[src/rtl/dma_xfer_engine_if.sv]
// Bus master port of the DMA transfer engine.
// Single outstanding request, read data returned on rvalid.
interface dma_xfer_engine_if #(
   parameter int AW = 32,
   parameter int DW = 32
);
   logic          valid;
   logic          ready;
   logic          wr;
   logic [AW-1:0] addr;
   logic [DW-1:0] wdata;
   logic          rvalid;
   logic [DW-1:0] rdata;

   modport master (
      output valid, wr, addr, wdata,
      input  ready, rvalid, rdata
   );

   modport slave (
      input  valid, wr, addr, wdata,
      output ready, rvalid, rdata
   );
endinterface

[src/rtl/dma_xfer_engine.sv]
// DMA transfer engine: moves a job word by word, read then write,
// over a single-outstanding valid/ready bus master port.
module dma_xfer_engine #(
   parameter int ADDR_WIDTH = 32,
   parameter int DATA_WIDTH = 32,
   parameter int LEN_WIDTH  = 16,
   parameter int ADDR_STEP  = 4
) (
   input  logic                  clk,
   input  logic                  reset,
   input  logic                  start_i,
   input  logic                  abort_i,
   input  logic                  dir_i,
   input  logic                  io_fixed_i,
   input  logic [ADDR_WIDTH-1:0] io_addr_i,
   input  logic [ADDR_WIDTH-1:0] mem_addr_i,
   input  logic [LEN_WIDTH-1:0]  len_i,
   dma_xfer_engine_if.master     m,
   output logic                  busy_o,
   output logic                  done_o,
   output logic                  err_o,
   output logic [LEN_WIDTH-1:0]  words_done_o
);

   typedef enum logic [2:0] {
      IDLE, RD_REQ, RD_WAIT, WR_REQ, DONE
   } state_t;

   localparam logic [ADDR_WIDTH-1:0] STEP = ADDR_WIDTH'(ADDR_STEP);

   state_t                state_q;
   logic [ADDR_WIDTH-1:0] src_q, dst_q;
   logic                  src_inc_q, dst_inc_q;
   logic [LEN_WIDTH-1:0]  rem_q, wcnt_q;
   logic                  abort_q;
   logic                  valid_q, wr_q;
   logic [ADDR_WIDTH-1:0] addr_q;
   logic [DATA_WIDTH-1:0] wdata_q;
   logic                  busy_q, done_q, err_q;
   logic [ADDR_WIDTH-1:0] src_d, dst_d;
   logic                  last_d;

   assign src_d  = src_q + (src_inc_q ? STEP : '0);
   assign dst_d  = dst_q + (dst_inc_q ? STEP : '0);
   assign last_d = (rem_q == LEN_WIDTH'(1)) | abort_q | abort_i;

   always_ff @(posedge clk or posedge reset) begin
      if (reset) begin
         state_q   <= IDLE;
         src_q     <= '0;
         dst_q     <= '0;
         src_inc_q <= 1'b0;
         dst_inc_q <= 1'b0;
         rem_q     <= '0;
         wcnt_q    <= '0;
         abort_q   <= 1'b0;
         valid_q   <= 1'b0;
         wr_q      <= 1'b0;
         addr_q    <= '0;
         wdata_q   <= '0;
         busy_q    <= 1'b0;
         done_q    <= 1'b0;
         err_q     <= 1'b0;
      end else begin
         done_q <= 1'b0;
         unique case (state_q)
            IDLE: begin
               if (start_i) begin
                  err_q   <= 1'b0;
                  wcnt_q  <= '0;
                  abort_q <= 1'b0;
                  if (len_i != '0) begin
                     src_q     <= dir_i ? mem_addr_i : io_addr_i;
                     dst_q     <= dir_i ? io_addr_i : mem_addr_i;
                     src_inc_q <= dir_i | ~io_fixed_i;
                     dst_inc_q <= ~dir_i | ~io_fixed_i;
                     rem_q     <= len_i;
                     busy_q    <= 1'b1;
                     valid_q   <= 1'b1;
                     wr_q      <= 1'b0;
                     addr_q    <= dir_i ? mem_addr_i : io_addr_i;
                     state_q   <= RD_REQ;
                  end else begin
                     done_q  <= 1'b1;
                     state_q <= DONE;
                  end
               end
            end
            RD_REQ: begin
               if (abort_i) abort_q <= 1'b1;
               if (m.ready) begin
                  valid_q <= 1'b0;
                  state_q <= RD_WAIT;
               end
            end
            RD_WAIT: begin
               if (abort_i) abort_q <= 1'b1;
               if (m.rvalid) begin
                  wdata_q <= m.rdata;
                  valid_q <= 1'b1;
                  wr_q    <= 1'b1;
                  addr_q  <= dst_q;
                  state_q <= WR_REQ;
               end
            end
            WR_REQ: begin
               if (m.ready) begin
                  wcnt_q <= wcnt_q + LEN_WIDTH'(1);
                  rem_q  <= rem_q - LEN_WIDTH'(1);
                  src_q  <= src_d;
                  dst_q  <= dst_d;
                  // an abort arriving with this handshake still flags err
                  if (last_d) begin
                     valid_q <= 1'b0;
                     busy_q  <= 1'b0;
                     done_q  <= 1'b1;
                     err_q   <= abort_q | abort_i;
                     abort_q <= 1'b0;
                     state_q <= DONE;
                  end else begin
                     wr_q    <= 1'b0;
                     addr_q  <= src_d;
                     state_q <= RD_REQ;
                  end
               end else if (abort_i) begin
                  abort_q <= 1'b1;
               end
            end
            DONE: begin
               state_q <= IDLE;
            end
            default: begin
               state_q <= IDLE;
            end
         endcase
      end
   end

   assign m.valid      = valid_q;
   assign m.wr         = wr_q;
   assign m.addr       = addr_q;
   assign m.wdata      = wdata_q;
   assign busy_o       = busy_q;
   assign done_o       = done_q;
   assign err_o        = err_q;
   assign words_done_o = wcnt_q;

endmodule

[src/flat_wrapper.sv]
// flat-port wrapper written by rule: the top's interface ports become plain ports
module dma_xfer_engine_flat 
#(
   parameter int ADDR_WIDTH = 32,
   parameter int DATA_WIDTH = 32,
   parameter int LEN_WIDTH  = 16,
   parameter int ADDR_STEP  = 4
)
  (clk, reset, start_i, abort_i, dir_i, io_fixed_i, io_addr_i, mem_addr_i, len_i, busy_o, done_o, err_o, words_done_o, m_valid, m_wr, m_addr, m_wdata, m_ready, m_rvalid, m_rdata);
  dma_xfer_engine_if #(.AW(32), .DW(32)) m_i ();
  input  logic clk;
  input  logic reset;
  input  logic start_i;
  input  logic abort_i;
  input  logic dir_i;
  input  logic io_fixed_i;
  input  logic [ADDR_WIDTH-1:0] io_addr_i;
  input  logic [ADDR_WIDTH-1:0] mem_addr_i;
  input  logic [LEN_WIDTH-1:0] len_i;
  output logic busy_o;
  output logic done_o;
  output logic err_o;
  output logic [LEN_WIDTH-1:0] words_done_o;
  output wire logic [$bits(m_i.valid)-1:0] m_valid;
  output wire logic [$bits(m_i.wr)-1:0] m_wr;
  output wire logic [$bits(m_i.addr)-1:0] m_addr;
  output wire logic [$bits(m_i.wdata)-1:0] m_wdata;
  input wire logic [$bits(m_i.ready)-1:0] m_ready;
  input wire logic [$bits(m_i.rvalid)-1:0] m_rvalid;
  input wire logic [$bits(m_i.rdata)-1:0] m_rdata;
  assign m_valid = m_i.valid;
  assign m_wr = m_i.wr;
  assign m_addr = m_i.addr;
  assign m_wdata = m_i.wdata;
  assign m_i.ready = m_ready;
  assign m_i.rvalid = m_rvalid;
  assign m_i.rdata = m_rdata;
  dma_xfer_engine #(.ADDR_WIDTH(ADDR_WIDTH), .DATA_WIDTH(DATA_WIDTH), .LEN_WIDTH(LEN_WIDTH), .ADDR_STEP(ADDR_STEP)) u_core (.clk(clk), .reset(reset), .start_i(start_i), .abort_i(abort_i), .dir_i(dir_i), .io_fixed_i(io_fixed_i), .io_addr_i(io_addr_i), .mem_addr_i(mem_addr_i), .len_i(len_i), .m(m_i), .busy_o(busy_o), .done_o(done_o), .err_o(err_o), .words_done_o(words_done_o));
endmodule
[config.mk]
export PLATFORM = ihp-sg13g2
export DESIGN_NAME = dma_xfer_engine_flat
export DESIGN_NICKNAME = d
export VERILOG_FILES = /design/src/rtl/dma_xfer_engine_if.sv /design/src/rtl/dma_xfer_engine.sv /design/src/flat_wrapper.sv
export SDC_FILE = /design/constraint.sdc
export NUM_CORES = 1
export LEC_CHECK = 0
export BUFFER_PORTS_ARGS = -buffer_cell sg13g2_buf_2
export CORE_UTILIZATION = 45
export DETAILED_ROUTE_END_ITERATION = 8
export GPL_ROUTABILITY_DRIVEN = 0
export HOLD_SLACK_MARGIN = 0.12
export PLACE_DENSITY = 0.74
export SYNTH_ARGS = -nofsm -noshare
export SYNTH_HDL_FRONTEND = slang
export SYNTH_SLANG_ARGS = --single-unit
[constraint.sdc]
create_clock -name clk -period 4.5 [get_ports clk]
set_clock_uncertainty 0.2 [all_clocks]
set_input_delay 0.225 -clock clk [delete_from_list [all_inputs] [get_ports clk]]
set_output_delay 0.225 -clock clk [all_outputs]
set_load 0.005 [all_outputs]
; Word-level counts from Yosys, hierarchy flattened
; Cells that the tools add are included.
[totals]
register_bits = 171
in_bits = 120
output_inout_bits = 85
[classes]
addsub = 4
n_eq_ne = 12
n_mux = 55
bitwise = 7
reduce_logical = 17
[op_table]
columns = operator, count
row1 = 2-to-1 mux 32 bit, 11
row2 = case mux 32 bit (2 select lines), 2
row3 = case mux 32 bit (3 select lines), 1
row4 = 2-to-1 mux 16 bit, 5
row5 = adder 32 bit, 2
row6 = case mux 16 bit (2 select lines), 2
row7 = 2-to-1 mux 3 bit, 8
row8 = 2-to-1 mux 1 bit, 19
row9 = adder 16 x 1 -> 16 bit (second input constant), 1
row10 = equality test 16 x 1 -> 1 bit (second input constant), 1
row11 = nonzero test 16 bit, 1
row12 = subtractor 16 x 1 -> 16 bit (second input constant), 1
row13 = case mux 3 bit (4 select lines), 1
row14 = AND reduction 4 bit, 3
row15 = inequality test 2 bit (second input constant), 5
row16 = AND reduction 3 bit, 3
row17 = AND reduction 7 bit, 1
row18 = equality test 3 x 2 -> 1 bit (second input constant), 2
row19 = case mux 1 bit (2 select lines), 3
row20 = case mux 1 bit (3 select lines), 2
row21 = AND reduction 6 bit, 1
row22 = nonzero test 3 bit, 2
row23 = bitwise OR 1 bit, 5
row24 = AND reduction 5 bit, 1
row25 = other kinds (10), 12

; Longest topological paths before layout
; Gate-level depths: netlist (run 1).
[depth]
word_depth = 6
mapped_depth = 11
mapped_depth_nobuf = 6

; Worst setup path after synthesis (run 1)
; No wires, ideal clock.
[synth_path]
path_type = flip-flop to flip-flop
from = reg u_core.dst_q[2]
to = reg u_core.dst_q[31]
setup_ns = 0.138
arrival_ns = 1.294
required_ns = 4.162
setup_slack_ns = 2.868
stages_incl_launch_ff = 10
path_buffers = 3
path_cell_list = dfrbpq_1 buf_8 nand4_1 buf_4 nor4_2 and3_1 buf_8 and4_2 o21ai_1 a221oi_1
[synth_between]
elab_chain_cells = 3
[synth_rtl]
columns = item, line
row1 = from (decl), dma_xfer_engine.sv:32  ; logic [ADDR_WIDTH-1:0] src_q, dst_q;
row2 = from (signal assigned), dma_xfer_engine.sv:74  ; dst_q <= dir_i ? io_addr_i : mem_addr_i;
row3 = from (signal assigned), dma_xfer_engine.sv:111  ; dst_q <= dst_d;
row4 = adder 32 bit, dma_xfer_engine.sv:44  ; assign dst_d = dst_q + (dst_inc_q ? STEP : '0);
row5 = 2-to-1 mux 32 bit, dma_xfer_engine.sv:107  ; if (m.ready) begin
row6 = case mux 32 bit (2 select lines), dma_xfer_engine.sv:66  ; unique case (state_q)
; No other way between the ends. The select of a mux whose other input is x is not followed.
; A chain may end at the register's enable or synchronous reset.

; Final worst setup path (run 1)
[layout_path]
from = in len_i[6]
to = reg u_core.addr_q[17] (netlist: u_core.m.addr[17])
[layout_between]
elab_chain_cells = 3
[layout_rtl]
columns = item, line
row1 = from (decl), flat_wrapper.sv:19  ; input logic [LEN_WIDTH-1:0] len_i;
row2 = nonzero test 16 bit, dma_xfer_engine.sv:72  ; if (len_i != '0) begin
row3 = inequality test 2 x 1 -> 1 bit (no source line), -
row4 = AND reduction 6 bit (no source line), -
row5 = to (signal assigned), dma_xfer_engine.sv:81  ; addr_q <= dir_i ? mem_addr_i : io_addr_i;
row6 = to (signal assigned), dma_xfer_engine.sv:102  ; addr_q <= dst_q;
row7 = to (signal assigned), dma_xfer_engine.sv:122  ; addr_q <= src_d;
row8 = to (decl), dma_xfer_engine.sv:37  ; logic [ADDR_WIDTH-1:0] addr_q;
; No other way between the ends.

==> flow_metrics.env, run 1 <==
export IMPL_final_antenna_net_count=0
export IMPL_wl_per_cell_um=30.19
export IMPL_grt_max_degree=17
export IMPL_design_area_um2=25670
export IMPL_ys_warn_count=1
export IMPL_htreeDepth=5
export IMPL_wl_metal2_um=26450
export IMPL_whs_ns=0.1195
export IMPL_antenna_found_initial=0
export IMPL_maxSlewHeadroom_pct=74.25
export IMPL_synth_distinct_cells=33
export IMPL_rows=54
export IMPL_violations="fanout limit"
export IMPL_port_buffers=204
export IMPL_dieArea_um2=58060
export IMPL_fill_cells=2124
export IMPL_critPathLaunchType="input pin"
export IMPL_cts_root_buf="buf_8"
export IMPL_finalCritPeriodShare_pct=68.67
export IMPL_ys_seq_area_share_pct=43.89
export IMPL_cts_setup_buffers=0
export IMPL_finalSetupTns_ns=0
export IMPL_grt_pass1_vias=11150
export IMPL_tightest_slew_ns=0.6456
export IMPL_cts_made_buffers=49
export IMPL_worstSetupPathType="in2reg"
export IMPL_grt_first_pass_wirelength_um=79210
export IMPL_max_freq_ghz=0.3236
export IMPL_dr_pass1_iters=5
export IMPL_clkSinkCount=171
export IMPL_finalSetupViolations=0
export IMPL_hold_start="u_core.m.wdata[26]$_DFFE_PP0P_"
export IMPL_finalWirelength_um=51810
export IMPL_top_layer_used="Metal5"
export IMPL_r2r_end="u_core.m.addr[17]$_DFFE_PP0P_"
export IMPL_dp_hpwl_um=36400
export IMPL_fp_dieH_um=241.0
export IMPL_rrSetupSlack_ns=1.54
export IMPL_clock_latency_ns=0.37
export IMPL_synthTopCellsByArea="dfrbpq_1 (44%), o21ai_1 (8.8%), mux2_1 (8.1%)"
export IMPL_rsz0062_at_grt="false"
export IMPL_synthToLayoutAreaGrowth_pct=34.48
export IMPL_vias=11280
export IMPL_reg2reg_depth=11
export IMPL_min_to="u_core.m.wdata[26]$_DFFE_PP0P_"
export IMPL_dpl_cell_area_um2=20770
export IMPL_min_path_cells=1
export IMPL_ir_drop_uv=5079
export IMPL_tap_cell_count=0
export IMPL_drt_iter0_markers=836
export IMPL_endpoint_kind="flop"
export IMPL_drv_slew=0
export IMPL_r2r_start="u_core.state_q[1]$_DFFE_PP0P_"
export IMPL_max_cap_violations=0
export IMPL_coreArea_um2=41930
export IMPL_metal4_length_um=3963
export IMPL_syn_inst=1229
export IMPL_clockBufferDepth=3
export IMPL_crit_arrival_ns=3.14
export IMPL_mappedNetlistNets=1349
export IMPL_synth_top_area_cell="dfrbpq_1"
export IMPL_wl_metal3_um=21360
export IMPL_finalCriticalPeriod_ns=3.090
export IMPL_status="finished, violations left"
export IMPL_grt_overflow=0
export IMPL_crit_required_ns=4.55
export IMPL_drive_above_1_share_pct=15.44
export IMPL_diodes=0
export IMPL_ios=205
export IMPL_cts_tree="built"
export IMPL_synth_top_area_share_pct=43.89
export IMPL_synthesis_area_um2=19090
export IMPL_p_per_area_nw_per_um2=302.7
export IMPL_track_usage_pct=11.63
export IMPL_drcViolationCount=0
export IMPL_path_clk_slew_ns=0.03
export IMPL_mostFrequentLayoutCells="dlygate4sd3_1 (204), buf_2 (204), o21ai_1 (185)"
export IMPL_p_leak_uw=1.228
export IMPL_die_width_um=241.0
export IMPL_synth_area_per_cell_um2=15.53
export IMPL_fin_nets=1827
export IMPL_crit_fanout=8
export IMPL_start_util_pct=45.52
export IMPL_synth_seq_cells=171
export IMPL_worstHoldPathType="reg2reg"
export IMPL_hold_viol=0
export IMPL_viasPerCell=6.573
export IMPL_drv_fanout=1
[Yosys cell counts]
master    number
or3_1          4
nor4_1         6
xnor2_1       15
buf_1         62
dfrbpq_1     171
nor2_1        83
buf_8          8
mux2_2         1
or2_1          9
or4_1          2
nand4_1       21
a221oi_1      19
nor3_1        17
and4_2         1
buf_4         15
and4_1        14
xor2_1        17
nor4_2         6
buf_2         35
nor3_2         4
nand3b_1       2
nor2b_1       19
nand2_1      108
a21oi_1      108
and3_1        18
a22oi_1       46
inv_1         43
mux2_1        85
nand2b_1      25
nand3_1       42
and2_1        24
o21ai_1      185
a21o_1        14
[registers in the layout, summed over array words and instances (netlist names), 3 cells and up]
signal	flops
u_core.m.addr	32
u_core.m.wdata	32
u_core.dst_q	32
u_core.words_done_o	16
u_core.rem_q	16
u_core.state_q	3
u_core.src_q	32
[worst max path at each step]
stage / depth (start not counted) / from / end / slack (ns)
floorplan: 1 / reset / u_core.abort_q$_DFFE_PP0P_ / 0.96
global placement: 11 / len_i[6] / u_core.m.addr[15]$_DFFE_PP0P_ / 1.96
detailed placement: 11 / len_i[6] / u_core.m.addr[17]$_DFFE_PP0P_ / 1.89
CTS: 13 / len_i[6] / u_core.m.addr[17]$_DFFE_PP0P_ / 1.54
global route: 13 / len_i[6] / u_core.m.addr[17]$_DFFE_PP0P_ / 1.24
finish: 13 / len_i[6] / u_core.m.addr[17]$_DFFE_PP0P_ / 1.41
[logic make-up (layout without fill, tap and decap cells)]
family                 count (synthesis)  in the layout  share of synthesized area, %
multiplexers                          86             86                         8.185
flip-flops                           171            171                         43.89
XOR/XNOR                              32             32                         2.434
buffers and inverters                163            650                         7.377
AO/OA/AOI/OAI                        372            372                         18.92
AND/OR/NAND/NOR                      405            405                         19.19
[where the power goes]
part,internal [µW],switching [µW]
sequential,3000,386
clock,1060,521
combinational,1320,1490
[metal layers]
layer	vias to the layer above	GRT usage, %
Metal4	6	1.229
Metal1	5432	-
Metal3	542	16.97
Metal2	5299	29.83
Metal5	-	0
[critical path: stages]
cell           delay (ns)
dlygate4sd3_1        0.36
buf_2                0.09
nor4_1               0.19
nand4_1              0.28
o21ai_1              0.35
a21o_1               0.29
buf_1                0.23
buf_1                0.21
buf_1                0.18
buf_1                0.19
nand2_1              0.11
o21ai_1              0.05
dlygate4sd3_1        0.38
[through the flow]
stage / power (µW) / setup slack (ns) / std cells / utilization (%)
floorplan: 4965 / 0.9606 / 1229 / -
detailed placement: 5688 / 1.894 / 1452 / 49.54
finish: 7769 / 1.410 / 1716 / 61.21
global placement: 5622 / 1.961 / 1452 / 49.54
global route: 8158 / 1.243 / 1716 / 61.21
CTS: 7671 / 1.541 / 1716 / 61.21
[repair_timing]
action / in CTS / in global routing
hold endpoints to repair: 163 / 0
gates resized for setup: 0 / 0
hold buffers: 204 / 0
[layout make-up]
type	instances	area, µm²	area share (%)
sequential	171	8377	32.64
multi-input combinational	895	9302	36.24
clock buffer	49	1504	5.860
clock inverter	11	59.88	0.2333
timing repair buffer	547	6191	24.12
inverter	43	234.1	0.9119
Power figures use the tool's default switching activity.
==> run 2, diff against run 1 <==
--- a/config.mk
+++ b/config.mk
@@ -10,7 +10,7 @@
 export DETAILED_ROUTE_END_ITERATION = 8
 export GPL_ROUTABILITY_DRIVEN = 0
 export HOLD_SLACK_MARGIN = 0.12
-export PLACE_DENSITY = 0.74
+export PLACE_DENSITY = 0.77
 export SYNTH_ARGS = -nofsm -noshare
 export SYNTH_HDL_FRONTEND = slang
 export SYNTH_SLANG_ARGS = --single-unit
==> constraint.sdc (replaced) <==
create_clock -name clk -period 2.75 [get_ports clk]
set_clock_uncertainty 0.2 [all_clocks]
set_input_delay 0.1375 -clock clk [delete_from_list [all_inputs] [get_ports clk]]
set_output_delay 0.1375 -clock clk [all_outputs]
set_load 0.005 [all_outputs]
==> run 2 against run 1 <==
Effect of this change:
- the run still ends with fanout limit unresolved
- via count is 3.0% higher
- cell count increased by 2.3%
- worst hold slack got worse by 0.0087 ns
- setup slack got worse by 1.3 ns
- critical endpoint is now u_core.m.addr[10]$_DFFE_PP0P_
- largest power group unchanged
- critical path depth is 2 lower
- routed wire length increased by 3.9%
- die area unchanged
- first-iteration DRC count grew 19%
- largest cell class unchanged
==> flow_metrics.env, run 2 (synthesis results as in run 1) <==
export IMPL_start_util_pct=45.52
export IMPL_p_sw_share_pct=31.11
export IMPL_viasPerCell=6.616
export IMPL_tightest_slew_ns=0.5967
export IMPL_vias=11620
export IMPL_crit_slowest_cell="dlygate4sd3_1"
export IMPL_maxSlewHeadroom_pct=76.20
export IMPL_tap_cell_count=0
export IMPL_mostFrequentLayoutCells="dlygate4sd3_1 (232), buf_2 (207), o21ai_1 (185)"
export IMPL_crit_required_ns=2.80
export IMPL_fill_cells=2031
export IMPL_track_usage_pct=12.00
export IMPL_final_common_cell="dlygate4sd3_1"
export IMPL_diodes=0
export IMPL_clockBufferDepth=3
export IMPL_rows=54
export IMPL_port_buffers=204
export IMPL_drt_iter0_markers=999
export IMPL_cts_setup_buffers=0
export IMPL_coreArea_um2=41930
export IMPL_status="finished, violations left"
export IMPL_grt_first_pass_wirelength_um=81190
export IMPL_finalWirelength_um=53810
export IMPL_clock_latency_ns=0.38
export IMPL_drv_fanout=1
export IMPL_worstSetupPathType="in2reg"
export IMPL_wl_per_cell_um=30.64
export IMPL_max_cap_violations=0
export IMPL_design_area_um2=26230
export IMPL_cts_resized=0
export IMPL_p_per_area_nw_per_um2=486.6
export IMPL_endpoint_kind="flop"
export IMPL_grt_max_degree=17
export IMPL_die_width_um=241.0
export IMPL_drive_above_1_share_pct=15.38
export IMPL_dpl_cell_area_um2=20870
export IMPL_p_int_uw=8790
export IMPL_metal4_length_um=5352
export IMPL_wl_metal3_um=21830
export IMPL_drcViolationCount=0
export IMPL_critPathLaunchType="input pin"
export IMPL_crit_buf_inv=5
export IMPL_path_clk_slew_ns=0.03
export IMPL_final_antenna_net_count=0
export IMPL_violations="fanout limit"
export IMPL_cpLargestDelayFamily="buffers and inverters"
export IMPL_seqPwrFrac_pct=43.3
export IMPL_max_stage_delay_ns=0.38
export IMPL_rsz0062_at_grt="false"
export IMPL_synthToLayoutAreaGrowth_pct=37.41
export IMPL_crit_fanout=8
export IMPL_finalSetupViolations=0
export IMPL_crit_arrival_ns=2.65
export IMPL_worstHoldPathType="reg2reg"
export IMPL_dr_pass1_iters=5
export IMPL_fp_dieH_um=241.0
export IMPL_pwr_share_clk_pct=20.4
export IMPL_hold_viol=0
export IMPL_antenna_found_initial=0
export IMPL_p_total_uw=12760
export IMPL_grt_overflow=0
export IMPL_htreeDepth=5
export IMPL_grt_pass1_vias=11370
export IMPL_wl_metal2_um=26510
export IMPL_pwr_share_comb_pct=36.3
export IMPL_finalSetupTns_ns=0
export IMPL_ios=205
export IMPL_p_leak_uw=1.219
export IMPL_dp_hpwl_um=36930
export IMPL_cts_tree="built"
export IMPL_dieArea_um2=58060
export IMPL_finalCritPeriodShare_pct=94.58
export IMPL_path_cells="dlygate4sd3_1 -> buf_2 -> nor4_1 -> nand4_1 -> o21ai_1 -> a21o_1 -> buf_1 -> buf_1 -> nand2_1 -> o21ai_1 -> dlygate4sd3_1"
export IMPL_max_freq_ghz=0.3845
export IMPL_fin_nets=1867
export IMPL_switching_power_uw=3970
export IMPL_clkSinkCount=171
export IMPL_cts_made_buffers=49
export IMPL_cts_root_buf="buf_8"
export IMPL_ir_drop_uv=12270
export IMPL_drv_slew=0
export IMPL_finalCriticalPeriod_ns=2.601
[run 2: cell count changes in the layout (fill, tap and decap cells not counted), sizes merged]
cell / previous run / this run
buf: 392 / 404
dlygate4sd3: 204 / 232
[run 2: power by group through the flow]
stage	Clock (µW)	Sequential, µW	Combinational, µW
6_report	2600	5530	4630
5_1_grt	2720	5620	5030
4_1_cts	2600	5490	4470
3_5_place_dp	0	5530	3820
3_3_place_gp	0	5500	3710
2_1_floorplan	0	5290	2810
[run 2: cell type report]
cell class	count	area, µm²	share of cell area [%]
multi-input combinational	895	9302	35.47
sequential	171	8377	31.94
timing repair buffer	587	6748	25.73
clock buffer	49	1504	5.735
inverter	43	235.9	0.8993
clock inverter	11	59.88	0.2283
[run 2: timing repair]
action	4_1_cts	5_1_grt
setup endpoints to repair	0	1
hold buffers	232	0
hold endpoints to repair	192	0
[run 2: final timing paths]
check / startpoint / to / slack, ns / depth (start not counted)
min: u_core.m.addr[28]$_DFFE_PP0P_ / u_core.m.addr[28]$_DFFE_PP0P_ / 0.11 / 2
min reg2reg: u_core.m.addr[28]$_DFFE_PP0P_ / u_core.m.addr[28]$_DFFE_PP0P_ / 0.11 / 2
min in group asynchronous: reset / u_core.src_q[30]$_DFFE_PP0P_ / 0.18 / 3
max reg2reg: u_core.state_q[2]$_DFFE_PP0P_ / u_core.m.wdata[27]$_DFFE_PP0P_ / 0.19 / 8
max: len_i[6] / u_core.m.addr[10]$_DFFE_PP0P_ / 0.15 / 11
max in group asynchronous: reset / u_core.dst_q[9]$_DFFE_PP0P_ / 1.29 / 6
[run 2: routing by layer]
layer,part of all wire [%],GRT usage [%],vias up
Metal1,-,-,5526
Metal2,49,30.33,5421
Metal3,41,17.10,652
Metal4,9.9,2.201,19
Metal5,0.21,0,-
[run 2: per-stage QoR]
step                instances  setup WS [ns]  util, %  hold slack, ns
finish                   1756         0.1490    62.54          0.1107
global route             1756       0.008410    62.54          0.1312
CTS                      1756         0.2011    62.54          0.1202
detailed placement       1464         0.4834    49.78         0.07568
global placement         1464         0.5438    49.78         0.07528
floorplan                1229         0.7252        -         0.04901
[run 2: worst register-to-register path, stage delays in order (launching register included)]
cell and delay [ns]:
dfrbpq_1 0.22, buf_1 0.18, nand2b_1 0.13, nor2_1 0.34, and2_1 0.33, buf_1 0.22, buf_1 0.25, mux2_1 0.21
dlygate4sd3_1 0.38
==> run 3, diff against run 2 <==
--- a/config.mk
+++ b/config.mk
@@ -6,11 +6,15 @@
 export NUM_CORES = 1
 export LEC_CHECK = 0
 export BUFFER_PORTS_ARGS = -buffer_cell sg13g2_buf_2
-export CORE_UTILIZATION = 45
+export CELL_PAD_IN_SITES_DETAIL_PLACEMENT = 1
+export CELL_PAD_IN_SITES_GLOBAL_PLACEMENT = 2
+export CORE_ASPECT_RATIO = 1.25
+export CORE_UTILIZATION = 33
 export DETAILED_ROUTE_END_ITERATION = 8
 export GPL_ROUTABILITY_DRIVEN = 0
+export GPL_TIMING_DRIVEN = 0
 export HOLD_SLACK_MARGIN = 0.12
-export PLACE_DENSITY = 0.77
+export PLACE_DENSITY = 0.84
 export SYNTH_ARGS = -nofsm -noshare
 export SYNTH_HDL_FRONTEND = slang
 export SYNTH_SLANG_ARGS = --single-unit
==> run 3 against run 2 <==
Effect of this change:
- the run still ends with fanout limit unresolved
- cell count is 4.6% higher
- register-to-register slack worse by 0.03 ns
- combinational power is 24% higher
- largest cell class unchanged
- largest power group is now combinational logic
==> flow_metrics.env, run 3 (synthesis results as in run 1) <==
export IMPL_vias=12430
export IMPL_clockBufferDepth=3
export IMPL_hold_viol=0
export IMPL_ios=205
export IMPL_ir_drop_uv=7230
export IMPL_cts_made_buffers=49
export IMPL_max_stage_delay_ns=0.40
export IMPL_crit_top_cell="buf_1"
export IMPL_grt_pass1_vias=12380
export IMPL_antenna_found_initial=0
export IMPL_max_freq_ghz=0.3768
export IMPL_htreeDepth=5
export IMPL_rsz0062_at_grt="false"
export IMPL_dieArea_um2=76010
export IMPL_fin_cells=1837
export IMPL_worstSetupPathType="in2reg"
export IMPL_track_usage_pct=12.60
export IMPL_finalSetupViolations=0
export IMPL_drcViolationCount=0
export IMPL_grt_first_pass_wirelength_um=105400
export IMPL_finalCritPeriodShare_pct=96.49
export IMPL_pre_cts_ws_ns=-0.1425
export IMPL_cts_tree="built"
export IMPL_finalWirelength_um=74080
export IMPL_rows=70
export IMPL_final_antenna_net_count=0
export IMPL_final_common_cell="buf_2"
export IMPL_clkSinkCount=171
export IMPL_drive_above_1_share_pct=18.07
export IMPL_clock_latency_ns=0.38
export IMPL_max_cap_violations=0
export IMPL_dr_pass1_iters=5
export IMPL_drv_fanout=1
export IMPL_fin_nets=1948
export IMPL_coreArea_um2=56770
export IMPL_path_cells="buf_1 -> buf_1 -> buf_1 -> buf_1 -> buf_2 -> buf_1 -> buf_1 -> buf_1 -> o21ai_1 -> dlygate4sd3_1 -> a221oi_1"
export IMPL_critPathLaunchType="input pin"
export IMPL_synthToLayoutAreaGrowth_pct=42.40
export IMPL_endpoint_kind="flop"
export IMPL_p_leak_uw=1.884
export IMPL_violations="fanout limit"
export IMPL_tightest_slew_ns=0.4657
export IMPL_grt_overflow=0
export IMPL_tap_cell_count=0
export IMPL_fill_cells=3946
export IMPL_path_clk_slew_ns=0.03
export IMPL_crit_slowest_cell="dlygate4sd3_1"
export IMPL_diodes=0
export IMPL_p_total_uw=13810
export IMPL_grt_max_degree=17
export IMPL_dp_hpwl_um=53640
export IMPL_status="finished, violations left"
export IMPL_p_per_area_nw_per_um2=508.0
export IMPL_start_util_pct=33.62
export IMPL_die_width_um=250.1
export IMPL_mostFrequentLayoutCells="buf_2 (244), dlygate4sd3_1 (236), o21ai_1 (185)"
export IMPL_place_inst=1539
export IMPL_crit_arrival_ns=2.69
export IMPL_drt_iter0_markers=834
export IMPL_wl_per_cell_um=40.32
export IMPL_post_route_worst_setup_slack_ns=0.09639
export IMPL_cpLargestDelayFamily="buffers and inverters"
export IMPL_maxSlewHeadroom_pct=81.43
export IMPL_crit_required_ns=2.78
export IMPL_drv_slew=0
export IMPL_cts_root_buf="buf_8"
export IMPL_fp_dieH_um=303.9
export IMPL_port_buffers=203
export IMPL_viasPerCell=6.767
export IMPL_worstHoldPathType="reg2reg"
export IMPL_finalCriticalPeriod_ns=2.654
export IMPL_crit_buf_inv=9
export IMPL_crit_fanout=8
## run 3: changes by cell type in the layout (fill, tap and decap cells not counted)
cell / delta
buf_2: +37
buf_1: +17
buf_4: +15
buf_8: +8
dlygate4sd3_1: +4
nor4_1: -2
nor4_2: +2
## run 3: cell type report
| type | count | area, µm² | share of cell area (%) |
|---|---|---|---|
| Sequential cell | 171 | 8377 | 30.82 |
| Clock buffer | 49 | 1504 | 5.534 |
| Inverter | 43 | 235.9 | 0.8678 |
| Multi-Input combinational cell | 895 | 9324 | 34.31 |
| Timing Repair Buffer | 548 | 6505 | 23.93 |
| Clock inverter | 11 | 59.88 | 0.2203 |
| Buffer | 120 | 1174 | 4.319 |
## run 3: per-layer routing
metal	track usage, %	vias to the layer above	wire (µm)
Metal5	0	-	89
Metal4	0.9744	13	5129
Metal2	31.81	6136	37550
Metal3	18.84	595	31310
Metal1	-	5687	-
## run 3: final timing paths
path	start	endpoint	slack (ns)	cells after the start
min in group asynchronous	reset	u_core.src_q[14]$_DFFE_PP0P_	0.18	4
hold / removal	u_core.m.wdata[23]$_DFFE_PP0P_	u_core.m.wdata[23]$_DFFE_PP0P_	0.12	1
hold reg to reg	u_core.m.wdata[23]$_DFFE_PP0P_	u_core.m.wdata[23]$_DFFE_PP0P_	0.12	1
setup / recovery	dir_i	u_core.dst_q[13]$_DFFE_PP0P_	0.1	11
max in group asynchronous	reset	u_core.m.addr[24]$_DFFE_PP0P_	1.40	7
setup reg to reg	u_core.state_q[1]$_DFFE_PP0P_	u_core.dst_q[2]$_DFFE_PP0P_	0.16	14
## run 3: power breakdown
group          total [µW]  switching, µW  internal [µW]
registers            5410            508           4900
clock network        2660            919           1740
logic                5740           3300           2440
## run 3: stage by stage
stage	setup TNS, ns	util [%]	area, µm²	hold slack [ns]
after CTS	0	47.79	27130	0.1200
final	0	47.87	27180	0.1171
after global routing	0	47.87	27180	0.1330
after floorplan	0	-	19090	0.04901
after detailed placement	-1.206	38.24	21710	0.07803
after global placement	-16.75	36.87	20930	0.07362
## run 3: what timing repair did
action | in CTS | in global routing
resized for setup | 2 | 7
pin swaps | 1 | 0
setup endpoints to repair | 29 | 67
setup buffers | 2 | 0
endpoints found under the hold margin | 164 | 1
hold buffers | 235 | 1
